===== src/rtl/gf_inv_pipe_if.sv =====
// Byte stream (valid/ready) carrying one composite-field GF((2^4)^2) element.
// Sideband tag exists only when GFINV_TAG_EN is defined.
interface gf_inv_pipe_if #(parameter int TAG_W = 4);
  // A beat transfers on a rising clk edge where valid && ready; the master holds
  // valid/data stable until it transfers, and ready never depends on valid.
  logic       valid;
  logic       ready;
  logic [7:0] data;
`ifdef GFINV_TAG_EN
  logic [TAG_W-1:0] tag;
  modport master (output valid, output data, output tag, input ready);
  modport slave  (input valid, input data, input tag, output ready);
`else
  localparam int unused_tag_w = TAG_W;
  modport master (output valid, output data, input ready);
  modport slave  (input valid, input data, output ready);
`endif
endinterface


===== src/rtl/gf_inv_pipe.sv =====
// 3-stage GF((2^4)^2) inverter (GF(2^4): x^4+x+1, extension X^2+X+lambda, lambda=4'hC).
// Optional macro GFINV_TAG_EN carries a sideband tag in lock-step with each byte.
module gf_inv_pipe #(
  parameter int TAG_W = 4
) (
  input  logic          clk,
  input  logic          rst,
  gf_inv_pipe_if.slave  in_i,
  gf_inv_pipe_if.master out_o
);

  function automatic logic [3:0] gf4_mul(input logic [3:0] a, input logic [3:0] b);
    logic [3:0] r;
    logic [3:0] aa;
    r  = 4'h0;
    aa = a;
    for (int i = 0; i < 4; i++) begin
      r  = r ^ (aa & {4{b[i]}});
      aa = {aa[2:0], 1'b0} ^ (4'h3 & {4{aa[3]}});
    end
    return r;
  endfunction

  function automatic logic [3:0] gf4_inv(input logic [3:0] a);
    logic [3:0] r;
    case (a)
      4'h1: r = 4'h1;  4'h2: r = 4'h9;  4'h3: r = 4'hE;  4'h4: r = 4'hD;
      4'h5: r = 4'hB;  4'h6: r = 4'h7;  4'h7: r = 4'h6;  4'h8: r = 4'hF;
      4'h9: r = 4'h2;  4'hA: r = 4'hC;  4'hB: r = 4'h5;  4'hC: r = 4'hA;
      4'hD: r = 4'h4;  4'hE: r = 4'h3;  4'hF: r = 4'h8;
      default: r = 4'h0;
    endcase
    return r;
  endfunction

  localparam logic [3:0] LAMBDA = 4'hC;

  logic       v1_q, v1_d, v2_q, v2_d, v3_q, v3_d;
  logic [3:0] ah1_q, ah1_d, sum1_q, sum1_d, d1_q, d1_d;
  logic [3:0] ah2_q, ah2_d, sum2_q, sum2_d, dinv2_q, dinv2_d;
  logic [7:0] out_q, out_d;
  logic       s1_load, s2_load, s3_load;
  logic [3:0] in_ah, in_al;

  // Each stage refills whenever it is empty or its successor drains it, so bubbles collapse.
  assign s3_load   = !v3_q || out_o.ready;
  assign s2_load   = !v2_q || s3_load;
  assign s1_load   = !v1_q || s2_load;
  assign in_i.ready = s1_load;

  assign in_ah = in_i.data[7:4];
  assign in_al = in_i.data[3:0];

  always_comb begin
    v1_d    = v1_q;   ah1_d  = ah1_q;  sum1_d  = sum1_q;  d1_d = d1_q;
    v2_d    = v2_q;   ah2_d  = ah2_q;  sum2_d  = sum2_q;  dinv2_d = dinv2_q;
    v3_d    = v3_q;   out_d  = out_q;
    if (s1_load) begin
      v1_d   = in_i.valid;
      ah1_d  = in_ah;
      sum1_d = in_ah ^ in_al;
      d1_d   = gf4_mul(in_ah ^ in_al, in_al) ^ gf4_mul(LAMBDA, gf4_mul(in_ah, in_ah));
    end
    if (s2_load) begin
      v2_d    = v1_q;
      ah2_d   = ah1_q;
      sum2_d  = sum1_q;
      dinv2_d = gf4_inv(d1_q);
    end
    if (s3_load) begin
      v3_d  = v2_q;
      out_d = {gf4_mul(ah2_q, dinv2_q), gf4_mul(sum2_q, dinv2_q)};
    end
  end

  always_ff @(posedge clk) begin
    if (rst) begin
      v1_q <= 1'b0;  ah1_q <= 4'h0;  sum1_q <= 4'h0;  d1_q <= 4'h0;
      v2_q <= 1'b0;  ah2_q <= 4'h0;  sum2_q <= 4'h0;  dinv2_q <= 4'h0;
      v3_q <= 1'b0;  out_q <= 8'h00;
    end else begin
      v1_q <= v1_d;  ah1_q <= ah1_d;  sum1_q <= sum1_d;  d1_q <= d1_d;
      v2_q <= v2_d;  ah2_q <= ah2_d;  sum2_q <= sum2_d;  dinv2_q <= dinv2_d;
      v3_q <= v3_d;  out_q <= out_d;
    end
  end

  assign out_o.valid = v3_q;
  assign out_o.data  = out_q;

`ifdef GFINV_TAG_EN
  logic [TAG_W-1:0] tag1_q, tag2_q, tag3_q;

  always_ff @(posedge clk) begin
    if (rst) begin
      tag1_q <= '0;
      tag2_q <= '0;
      tag3_q <= '0;
    end else begin
      if (s1_load) tag1_q <= in_i.tag;
      if (s2_load) tag2_q <= tag1_q;
      if (s3_load) tag3_q <= tag2_q;
    end
  end

  assign out_o.tag = tag3_q;
`else
  localparam int unused_tag_w = TAG_W;
`endif

endmodule


===== src/flat_wrapper.sv =====
// flat-port wrapper written by rule: the top's interface ports become plain ports
module gf_inv_pipe_flat 
#(
  parameter int TAG_W = 4
)
  (clk, rst, in_i_valid, in_i_data, in_i_ready, out_o_valid, out_o_data, out_o_ready);
  gf_inv_pipe_if #(.TAG_W(TAG_W)) in_i_i ();
  gf_inv_pipe_if #(.TAG_W(TAG_W)) out_o_i ();
  input  logic clk;
  input  logic rst;
  input wire logic [$bits(in_i_i.valid)-1:0] in_i_valid;
  input wire logic [$bits(in_i_i.data)-1:0] in_i_data;
  output wire logic [$bits(in_i_i.ready)-1:0] in_i_ready;
  output wire logic [$bits(out_o_i.valid)-1:0] out_o_valid;
  output wire logic [$bits(out_o_i.data)-1:0] out_o_data;
  input wire logic [$bits(out_o_i.ready)-1:0] out_o_ready;
  assign in_i_i.valid = in_i_valid;
  assign in_i_i.data = in_i_data;
  assign in_i_ready = in_i_i.ready;
  assign out_o_valid = out_o_i.valid;
  assign out_o_data = out_o_i.data;
  assign out_o_i.ready = out_o_ready;
  gf_inv_pipe #(.TAG_W(TAG_W)) u_core (.clk(clk), .rst(rst), .in_i(in_i_i), .out_o(out_o_i));
endmodule

===== config.mk =====
export PLATFORM = asap7
export DESIGN_NAME = gf_inv_pipe_flat
export DESIGN_NICKNAME = d
export VERILOG_FILES = /design/src/rtl/gf_inv_pipe_if.sv /design/src/rtl/gf_inv_pipe.sv /design/src/flat_wrapper.sv
export SDC_FILE = /design/constraint.sdc
export NUM_CORES = 1
export LEC_CHECK = 0
export ABC_AREA = 1
export CELL_PAD_IN_SITES_DETAIL_PLACEMENT = 0
export CELL_PAD_IN_SITES_GLOBAL_PLACEMENT = 1
export CORE_MARGIN = 0.75
export CORE_UTILIZATION = 40
export CORNER = TC
export DETAILED_ROUTE_END_ITERATION = 8
export DONT_BUFFER_PORTS = 1
export GPL_TIMING_DRIVEN = 0
export PLACE_DENSITY = 0.75
export SETUP_SLACK_MARGIN = 10.0
export SKIP_CTS_REPAIR_TIMING = 1
export SLEW_MARGIN = 20
export SYNTH_ARGS = -nofsm -noshare
export SYNTH_HDL_FRONTEND = slang
export SYNTH_SLANG_ARGS = --single-unit

===== constraint.sdc =====
# times in ps, capacitances in fF
create_clock -name clk -period 630 [get_ports clk]
set_input_delay 126 -clock clk [delete_from_list [all_inputs] [get_ports clk]]
set_output_delay 126 -clock clk [all_outputs]
set_load 2 [all_outputs]

## After elaboration in Yosys (flattened, before gate mapping)

Memories as Yosys holds them, arrays and structs flattened. A register that Yosys moved wholly into a read port is not among the register bits.
Cells that the tools add are included.

- Register bits: 31
- Bits in latches: 0
- Memory bits (writable): 0
- ROM bits: 64
- Bits of input ports: 12
- Output and inout port bits: 10
- Logic and storage cells: 61
- Memories: 1

- Add/sub/neg operators: 0
- $mul: 0
- Div/mod/pow operators: 0
- Magnitude comparators: 0
- Eq/ne operators: 0
- Shift-type cells: 0
- Multiplexer cells: 0
- Bitwise gates (word level): 45
- Reduce and logical (&&, ||, !) cells: 6

Memory list:

| memory | words | bits a word | read ports | clocked after memory_dff | wr ports | line | RTL |
|---|---|---|---|---|---|---|---|
| (name not given) | 16 | 4 | 1 | 1 | 0 | gf_inv_pipe.sv:26 | `case (a)` |

Operators with widths:

| kind | number |
|---|---|
| $and A4 B4 Y4 | 16 |
| $xor A4 B4 Y4 | 16 |
| $xor A4 B2 Y4 | 12 |
| $xor A4 B3 Y4 | 1 |
| $logic_not A1 Y1 | 3 |
| $logic_or A1 B1 Y1 | 3 |

## Depth between registers and ports, before layout

Gate-level depths: netlist of the first run.

- Depth after elaboration: 9
- Mapped depth: 9
- Mapped depth without buffers: 8

## Worst setup path before layout of the first run

OpenSTA, ideal clock, no wires.

- Path kind: in2out
- Start: input out_o_ready
- End: output in_i_ready
- Data arrival time: 219.2 ps
- Path slack: 284.8 ps
- Stages on the path: 4
- Path buffers: 1
- Cell sequence: NOR2x1 -> AND3x1 -> BUFx2 -> INVx2

- Cells in the longest elaborated chain, start to end: 3

Ends and longest elaborated chain:

| what | line | RTL |
|---|---|---|
| start, declared | flat_wrapper.sv:16 | `input wire logic [$bits(out_o_i.ready)-1:0] out_o_ready;` |
| $logic_or A1 B1 Y1 | gf_inv_pipe.sv:46 | `assign s3_load = !v3_q \|\| out_o.ready;` |
| $logic_or A1 B1 Y1 | gf_inv_pipe.sv:47 | `assign s2_load = !v2_q \|\| s3_load;` |
| $logic_or A1 B1 Y1 | gf_inv_pipe.sv:48 | `assign s1_load = !v1_q \|\| s2_load;` |
| end, declared | flat_wrapper.sv:13 | `output wire logic [$bits(in_i_i.ready)-1:0] in_i_ready;` |

No other way between the ends.

## Worst setup path in the final report of the first run

Ends and elaborated chain as after synthesis.

==> results.md, run 1 <==
* Status: finished clean
* DP Wirelength at 453.9 um
* Min-delay src: u_core.sum1_q[0]$_SDFFE_PP0P_
* FF-to-FF Start: u_core.dinv2_q[3]$_SDFFE_PP0P_
* Vias at 2219
* Root Buffer: BUFx2
* Global-route wire length before repair at 937 um
* Startpoint Class: primary input
* Cells after DPL at 377
* Max-slew headroom at 78.70%
* RSZ-0062 raised after global routing: false
* Clock network power share at 16.2%
* Kind of critical path: in2out
* Slew @ Worst Pin at 68.17 ps
* Commonest cells after routing, fill and taps aside: XOR2x2, DFFHQNx1, OA21x2, NAND2x1, INVx1
* N_diodes at 0
* Vias per inst at 5.779
* Die width at 11.34 um
* Synthesis-to-finish area growth at 6.732%
* Req. time, crit path at 504 ps
* Clock slew at reported path FFs at 32 ps
* RR Endpoint: u_core.out_o.data[1]$_SDFFE_PP0P_
* Largest net degree at the start of global routing at 11
* Gate Count Post-Synth at 305
* Clock Latency Late Sink at 53 ps
* DRC violations left at 0
* Final core occ at 43.32%
* Vias in the first global route at 2159
* Std cell rows at 36
* Core area at 95.53 sq um
* Int Pwr at 128.2 uW
* Total of max-cap violations at 0
* Iteration-0 DRC Markers at 28
* Combinational Power Share at 41.5%
* Setup crit end kind: output port
* Per-cell routed wire length at 1.461 um
* Synthesized area at 38.77 sq um
* DIE AREA at 128.7 sq um
* Fin nets at 324
* Share of cells above drive strength 1 at 37.18%
* Hold EP: u_core.sum2_q[0]$_SDFFE_PP0P_
* Post-synth ARST share at 0%
* Worst hold path type: reg2reg
* Flop pwr share at 42.2%
* Clk sinks at 35
* Minimum clock period after layout at 358.9 ps
* Switching power at 67.43 uW
* #FFs+latches synth at 35
* Final setup viols at 0
* Crit path max fanout at 9
* Slew Viols, Final at 0
* CTS buffer count at 5
* Max H-tree Level at 2
* Synthesized net count at 317
* LEAKAGE at 33.92 nW
* Pre-antenna DRT Iters at 3
* Initial Util at 40.58%
* Pwr/cell area at 4728 nW/um^2
* WL final at 561 um
* Die Y-Extent at 11.34 um
* Ys flop type: DFFHQNx1
* Crit share post-route at 56.97%
* IO buf count at 0
* Hold path depth at 1
* Fill cell count at 485
* Peak supply drop at 1.156 mV
* CP arrival at 233 ps
* Setup TNS at 0 ps
* R2r worst-path depth at 6
* Syn. warnings at 1
* Sequential-to-total area share from yosys stat at 26.33%
* Gpl congestion at 0.5617
* Grt total ovfl at 0
* Fmax at 2786 MHz
* GRT Total Usage at 5.741%
* Final hold vios at 0
* Sw Share at 34.47%
* CTS tree: done
* Yosys cell types at 27
* Boundary Pins at 22
* Syn_area_per_cell at 0.1271 sq um
* Tot Pwr at 195.6 uW
* Worst Skew at 4.626 ps
* Finished Layout Cells at 384
* Setup slack, reg-to-reg at 396 ps
* Clock Path Buffers at 2
* Antenna viol nets, final at 0
## through the flow
step / area, sq um / hold WS (ps) / worst slack [ps]
2_1_floorplan: 38.77 / 50.45 / 284.8
3_3_place_gp: 40.87 / 51.78 / 272.2
3_5_place_dp: 40.87 / 51.82 / 272.6
4_1_cts: 41.38 / 46.38 / 271.2
5_1_grt: 41.38 / 47.99 / 266.8
6_report: 41.38 / 47.34 / 271.1
## cell families after synthesis
group                     share of synthesized area [%]
and+or+nand+nor                                   16.89
AOI/OAI and AO/OA                                 24.14
xor gates and xnor gates                          23.58
DFF                                               26.33
buffers and inverters                             9.064
## cell usage after synthesis, drive strengths merged (4+ instances only)
cell	n	area (sq um)
XOR2	43	7.013
DFFHQN	35	10.21
NAND2	33	2.945
OA21	33	3.368
INV	32	1.429
NOR2	29	2.595
AOI21	25	2.916
AO21	23	2.012
BUF	21	2.085
XNOR2	13	2.129
OAI21	6	0.6998
AND2	4	0.3499
## layer usage
metal	wire length, um	share of wire (%)	global-route usage, %
M2	222	40	11.78
M4	28	5.0	1.543
M3	299	53	12.86
M5	10	1.8	1.401
M6	0	0	0
M7	0	0	0
## critical path: stages
cell and delay [ps]:
NOR2x1 13, AND3x1 27, BUFx2 33, INVx2 32
## flip-flops by register name, indices dropped and copies added (netlist names)
name	count
u_core.sum1_q	4
u_core.v1_q	1
u_core.out_o.valid	1
u_core.ah1_q	4
u_core.ah2_q	4
u_core.out_o.data	8
u_core.d1_q	4
u_core.v2_q	1
u_core.sum2_q	4
u_core.dinv2_q	4
## worst max-delay path by stage
stage                startpoint    endpoint  slack, ps  cells after the start
floorplan           out_o_ready  in_i_ready        285                      4
global placement    out_o_ready  in_i_ready        272                      4
detailed placement  out_o_ready  in_i_ready        273                      4
CTS                 out_o_ready  in_i_ready        271                      4
global route        out_o_ready  in_i_ready        267                      4
finish              out_o_ready  in_i_ready        271                      4
## power by group through the flow
stage                     clock network (mW)  registers [mW]  logic (mW)
after floorplan                            0          0.0849      0.0762
after global placement                     0          0.0856      0.0814
after detailed placement                   0          0.0857      0.0819
after CTS                             0.0328          0.0827      0.0819
after global routing                  0.0346          0.0832      0.0852
final                                 0.0318          0.0826      0.0812
## cell type report
cell class	instances	area [sq um]	area share, %
flip-flops and latches	35	10.21	24.67
inverters	32	1.429	3.453
well taps	72	2.100	5.074
clock buffers	6	0.4374	1.057
multi-input cells	217	25.05	60.54
clock inverters	1	0.07290	0.1762
plain buffers	21	2.085	5.039
No activity file was read; power rests on OpenSTA's default activity.
==> run 2: changes to the inputs <==
--- a/config.mk
+++ b/config.mk
@@ -5,7 +5,7 @@
 export SDC_FILE = /design/constraint.sdc
 export NUM_CORES = 1
 export LEC_CHECK = 0
-export ABC_AREA = 1
+export ABC_AREA = 0
 export CELL_PAD_IN_SITES_DETAIL_PLACEMENT = 0
 export CELL_PAD_IN_SITES_GLOBAL_PLACEMENT = 1
 export CORE_MARGIN = 0.75
@@ -14,7 +14,7 @@
 export DETAILED_ROUTE_END_ITERATION = 8
 export DONT_BUFFER_PORTS = 1
 export GPL_TIMING_DRIVEN = 0
-export PLACE_DENSITY = 0.75
+export PLACE_DENSITY = 0.77
 export SETUP_SLACK_MARGIN = 10.0
 export SKIP_CTS_REPAIR_TIMING = 1
 export SLEW_MARGIN = 20
==> constraint.sdc (replaced) <==
# times in ps, capacitances in fF
create_clock -name clk -period 320 [get_ports clk]
set_input_delay 64 -clock clk [delete_from_list [all_inputs] [get_ports clk]]
set_output_delay 64 -clock clk [all_outputs]
set_load 2 [all_outputs]
==> results.md, run 2 <==
* Peak supply drop at 3.961 mV (was 1.156 mV)
* DP Wirelength at 433.8 um (was 453.9 um)
* Tot Pwr at 421.3 uW (was 195.6 uW)
* GRT Total Usage at 5.833% (was 5.741%)
* Pre-antenna DRT Iters at 4 (was 3)
* Startpoint Class: flip-flop (was primary input)
* Hold EP: u_core.v1_q$_SDFFE_PP0P_ (was u_core.sum2_q[0]$_SDFFE_PP0P_)
* Max-slew headroom at 77.53% (was 78.70%)
* Fill cell count at 488 (was 485)
* Xor and xnor fraction of the mapped netlist area at 20.72% (was 23.58%)
* DIE AREA at 123.0 sq um (was 128.7 sq um)
* Gpl congestion at 0.5214 (was 0.5617)
* Vias per inst at 5.954 (was 5.779)
* Fin Hold WS at 10.64 ps (was 47.34 ps)
* Status: finished clean (unchanged)
* Crit-path leading delay family: simple AND/OR/NAND/NOR gates (was buffers and inverters)
* M2 Routed Length at 230 um (was 222 um)
* Largest net degree at the start of global routing at 12 (was 11)
* Yosys cell types at 29 (was 27)
* Fmax at 3407 MHz
* IO buf count at 0 (unchanged)
* Per-cell routed wire length at 1.491 um (was 1.461 um)
* RR Endpoint: u_core.out_o.data[3]$_SDFFE_PP0P_ (was u_core.out_o.data[1]$_SDFFE_PP0P_)
* Min-delay src: in_i_valid (was u_core.sum1_q[0]$_SDFFE_PP0P_)
* Top cells by count, synth: XNOR2x2, DFFHQNx1, INVx1, OA211x2, NAND2x1 (was DFFHQNx1, XOR2x2, OA21x2, NAND2x1, INVx1)
* LEAKAGE at 34.33 nW (was 33.92 nW)
* N_diodes at 0 (unchanged)
* R2r worst-path depth at 7 (was 6)
* Post-synth top area share at 27.73% (was 26.33%)
* Setup crit end kind: output port (unchanged)
* Synthesis-to-finish area growth at 8.360% (was 6.732%)
* Max H-tree Level at 2 (unchanged)
* Gate Count Post-Synth at 293 (was 305)
* Synthesized area at 36.80 sq um (was 38.77 sq um)
* WL final at 553 um (was 561 um)
* Critical path buffers and inverters at 1 (was 2)
* Vias in the first global route at 2130 (was 2159)
* Hold path depth at 1 (unchanged)
* Synth area leader: DFFHQNx1 (unchanged)
* Global-route wire length before repair at 933 um (was 937 um)
* Initial Util at 40.74% (was 40.58%)
* Clock slew at reported path FFs at 35 ps (was 32 ps)
* DRC violations left at 0 (unchanged)
* Compound-Gate Fraction of Synth Area at 20.80% (was 24.14%)
* CP arrival at 230 ps (was 233 ps)
* Top cells by area, synth: DFFHQNx1, XNOR2x2, OA211x2, NAND2x1, NOR2x1 (was DFFHQNx1, XOR2x2, OA21x2, AOI21x1, NAND2x1)
* Post-synth ARST share at 0% (unchanged)
* Commonest non-fill, non-tap cell in the layout: XNOR2x2
* Flip-flop and latch area at 10.21 sq um (unchanged)
* Fin nets at 312 (was 324)
* Commonest cells after routing, fill and taps aside: XNOR2x2, DFFHQNx1, INVx1, OA211x2, NAND2x1 (was XOR2x2, DFFHQNx1, OA21x2, NAND2x1, INVx1)
* Ys flop type: DFFHQNx1 (unchanged)
* Vias at 2209 (was 2219)
* CTS tree: done (unchanged)
* Clock Latency Late Sink at 54 ps (was 53 ps)
* Count leader, synth: XNOR2x2
* Pwr/cell area at 10570 nW/um^2 (was 4728 nW/um^2)
* Syn. warnings at 1 (unchanged)
* Std cell rows at 35 (was 36)
* Minimum clock period after layout at 293.5 ps
* #FFs+latches synth at 35 (unchanged)
* FF-to-FF Start: u_core.dinv2_q[3]$_SDFFE_PP0P_ (unchanged)
* Max incr delay on CP at 72 ps (was 33 ps)
* Max reg flops at 8 (unchanged)
* Slew @ Worst Pin at 71.90 ps (was 68.17 ps)
* Share of cells above drive strength 1 at 45.85% (was 37.18%)
* Crit path max fanout at 6 (was 9)
* Final setup viols at 0 (unchanged)
* Kind of critical path: reg2out (was in2out)
* Slew Viols, Final at 0 (unchanged)
* Total of max-cap violations at 0 (unchanged)
* Worst Skew at 5.153 ps (was 4.626 ps)
* Critical path's slowest cell: DFFHQNx1 (was BUFx2)
* Iteration-0 DRC Markers at 28 (unchanged)
* RSZ-0062 raised after global routing: false (unchanged)
* Die Y-Extent at 11.09 um (was 11.34 um)
* Boundary Pins at 22 (unchanged)
* Clk sinks at 35 (unchanged)
* Setup slack, reg-to-reg at 61 ps (was 396 ps)
* Setup TNS at 0 ps (unchanged)
* Syn_area_per_cell at 0.1256 sq um (was 0.1271 sq um)
* Largest family of logic cells by synthesized area: simple AND/OR/NAND/NOR gates (was compound AO/OA/AOI/OAI gates)
* M4 WL post-DR at 39 um (was 28 um)
* Root Buffer: BUFx2 (unchanged)
* Clock Path Buffers at 2 (unchanged)
* Synthesized net count at 305 (was 317)
* Antenna viol nets, final at 0 (unchanged)
* Req. time, crit path at 256 ps (was 504 ps)
* WL M3 at 274 um (was 299 um)
* Die width at 11.09 um (was 11.34 um)
* Core area at 90.32 sq um (was 95.53 sq um)
* Worst-path cell chain: OR3x1, NOR2x1, INVx2 (was NOR2x1, AND3x1, BUFx2, INVx2)
* Worst hold path type: in2reg (was reg2reg)
* Simple-gate share of the synthesized area at 22.46% (was 16.89%)
* Area of the multi-input gates at 23.55 sq um (was 25.05 sq um)
* CTS buffer count at 5 (unchanged)
* Grt total ovfl at 0 (unchanged)
* Adder-Cell Fraction of Synth Area at 0% (unchanged)
* Sequential-to-total area share from yosys stat at 27.73% (was 26.33%)
* Crit share post-route at 91.72%
* Final hold vios at 0 (unchanged)
[run 2: changes by cell type in the layout (fill, tap and decap cells not counted), sizes merged, moves of 11 or more]
| cell | before | now |
|---|---|---|
| OA211 | 1 | 29 |
| OR3 | 0 | 11 |
| AOI21 | 25 | 8 |
| OA21 | 33 | 13 |
| XOR2 | 43 | 4 |
| AO21 | 23 | 9 |
| XNOR2 | 13 | 43 |
[run 2: cells by family after synthesis]
family,count (synthesis)
AOI/OAI and AO/OA,67
xor gates and xnor gates,47
buffers and inverters,52
DFF,35
and+or+nand+nor,92
[run 2: cell type report]
type	instances	area share, %
plain buffers	21	4.205
clock buffers	8	2.596
inverters	31	3.437
multi-input cells	206	59.05
flip-flops and latches	35	25.59
well taps	70	5.119
[run 2: routing by layer]
layer	global-route usage, %	share of wire [%]	up-vias
M1	-	-	960
M2	12.47	42	1174
M3	12.07	50	67
M4	2.334	7.1	8
M5	1.401	1.4	0
M6	0	0	0
M7	0	0	-
[run 2: worst register-to-register path, stage by stage (launching register included)]
cell,delay [ps]
DFFHQNx1,55
BUFx3,29
INVx1,28
NAND2x1,22
XNOR2x2,37
OA21x2,25
XNOR2x2,29
OA211x2,24
[run 2: report_power, final]
part | total (mW) | internal, mW | leakage, nW | switching [mW]
Combinational | 0.159 | 0.0875 | 25.1 | 0.0715
Sequential | 0.159 | 0.150 | 7.88 | 0.00846
Clock | 0.103 | 0.0581 | 1.33 | 0.0454
[run 2: metrics by stage]
step	std cells	utilization [%]	setup WS [ps]	cell area, sq um
finish	371	44.15	26.50	39.88
global route	371	44.15	17.30	39.88
CTS	371	44.15	26.46	39.88
detailed placement	363	43.00	51.23	38.84
global placement	363	43.00	51.78	38.84
floorplan	293	-	60.04	36.80
[run 2: worst max path at each step]
stage / startpoint / endpoint / slack [ps] / cells after the start
global route: u_core.v2_q$_SDFFE_PP0P_ / in_i_ready / 17 / 3
detailed placement: in_i_data[7] / u_core.d1_q[2]$_SDFFE_PP0P_ / 51 / 7
CTS: u_core.v2_q$_SDFFE_PP0P_ / in_i_ready / 26 / 3
finish: u_core.v2_q$_SDFFE_PP0P_ / in_i_ready / 26 / 3
floorplan: in_i_data[7] / u_core.d1_q[2]$_SDFFE_PP0P_ / 60 / 7
global placement: in_i_data[7] / u_core.d1_q[2]$_SDFFE_PP0P_ / 52 / 7
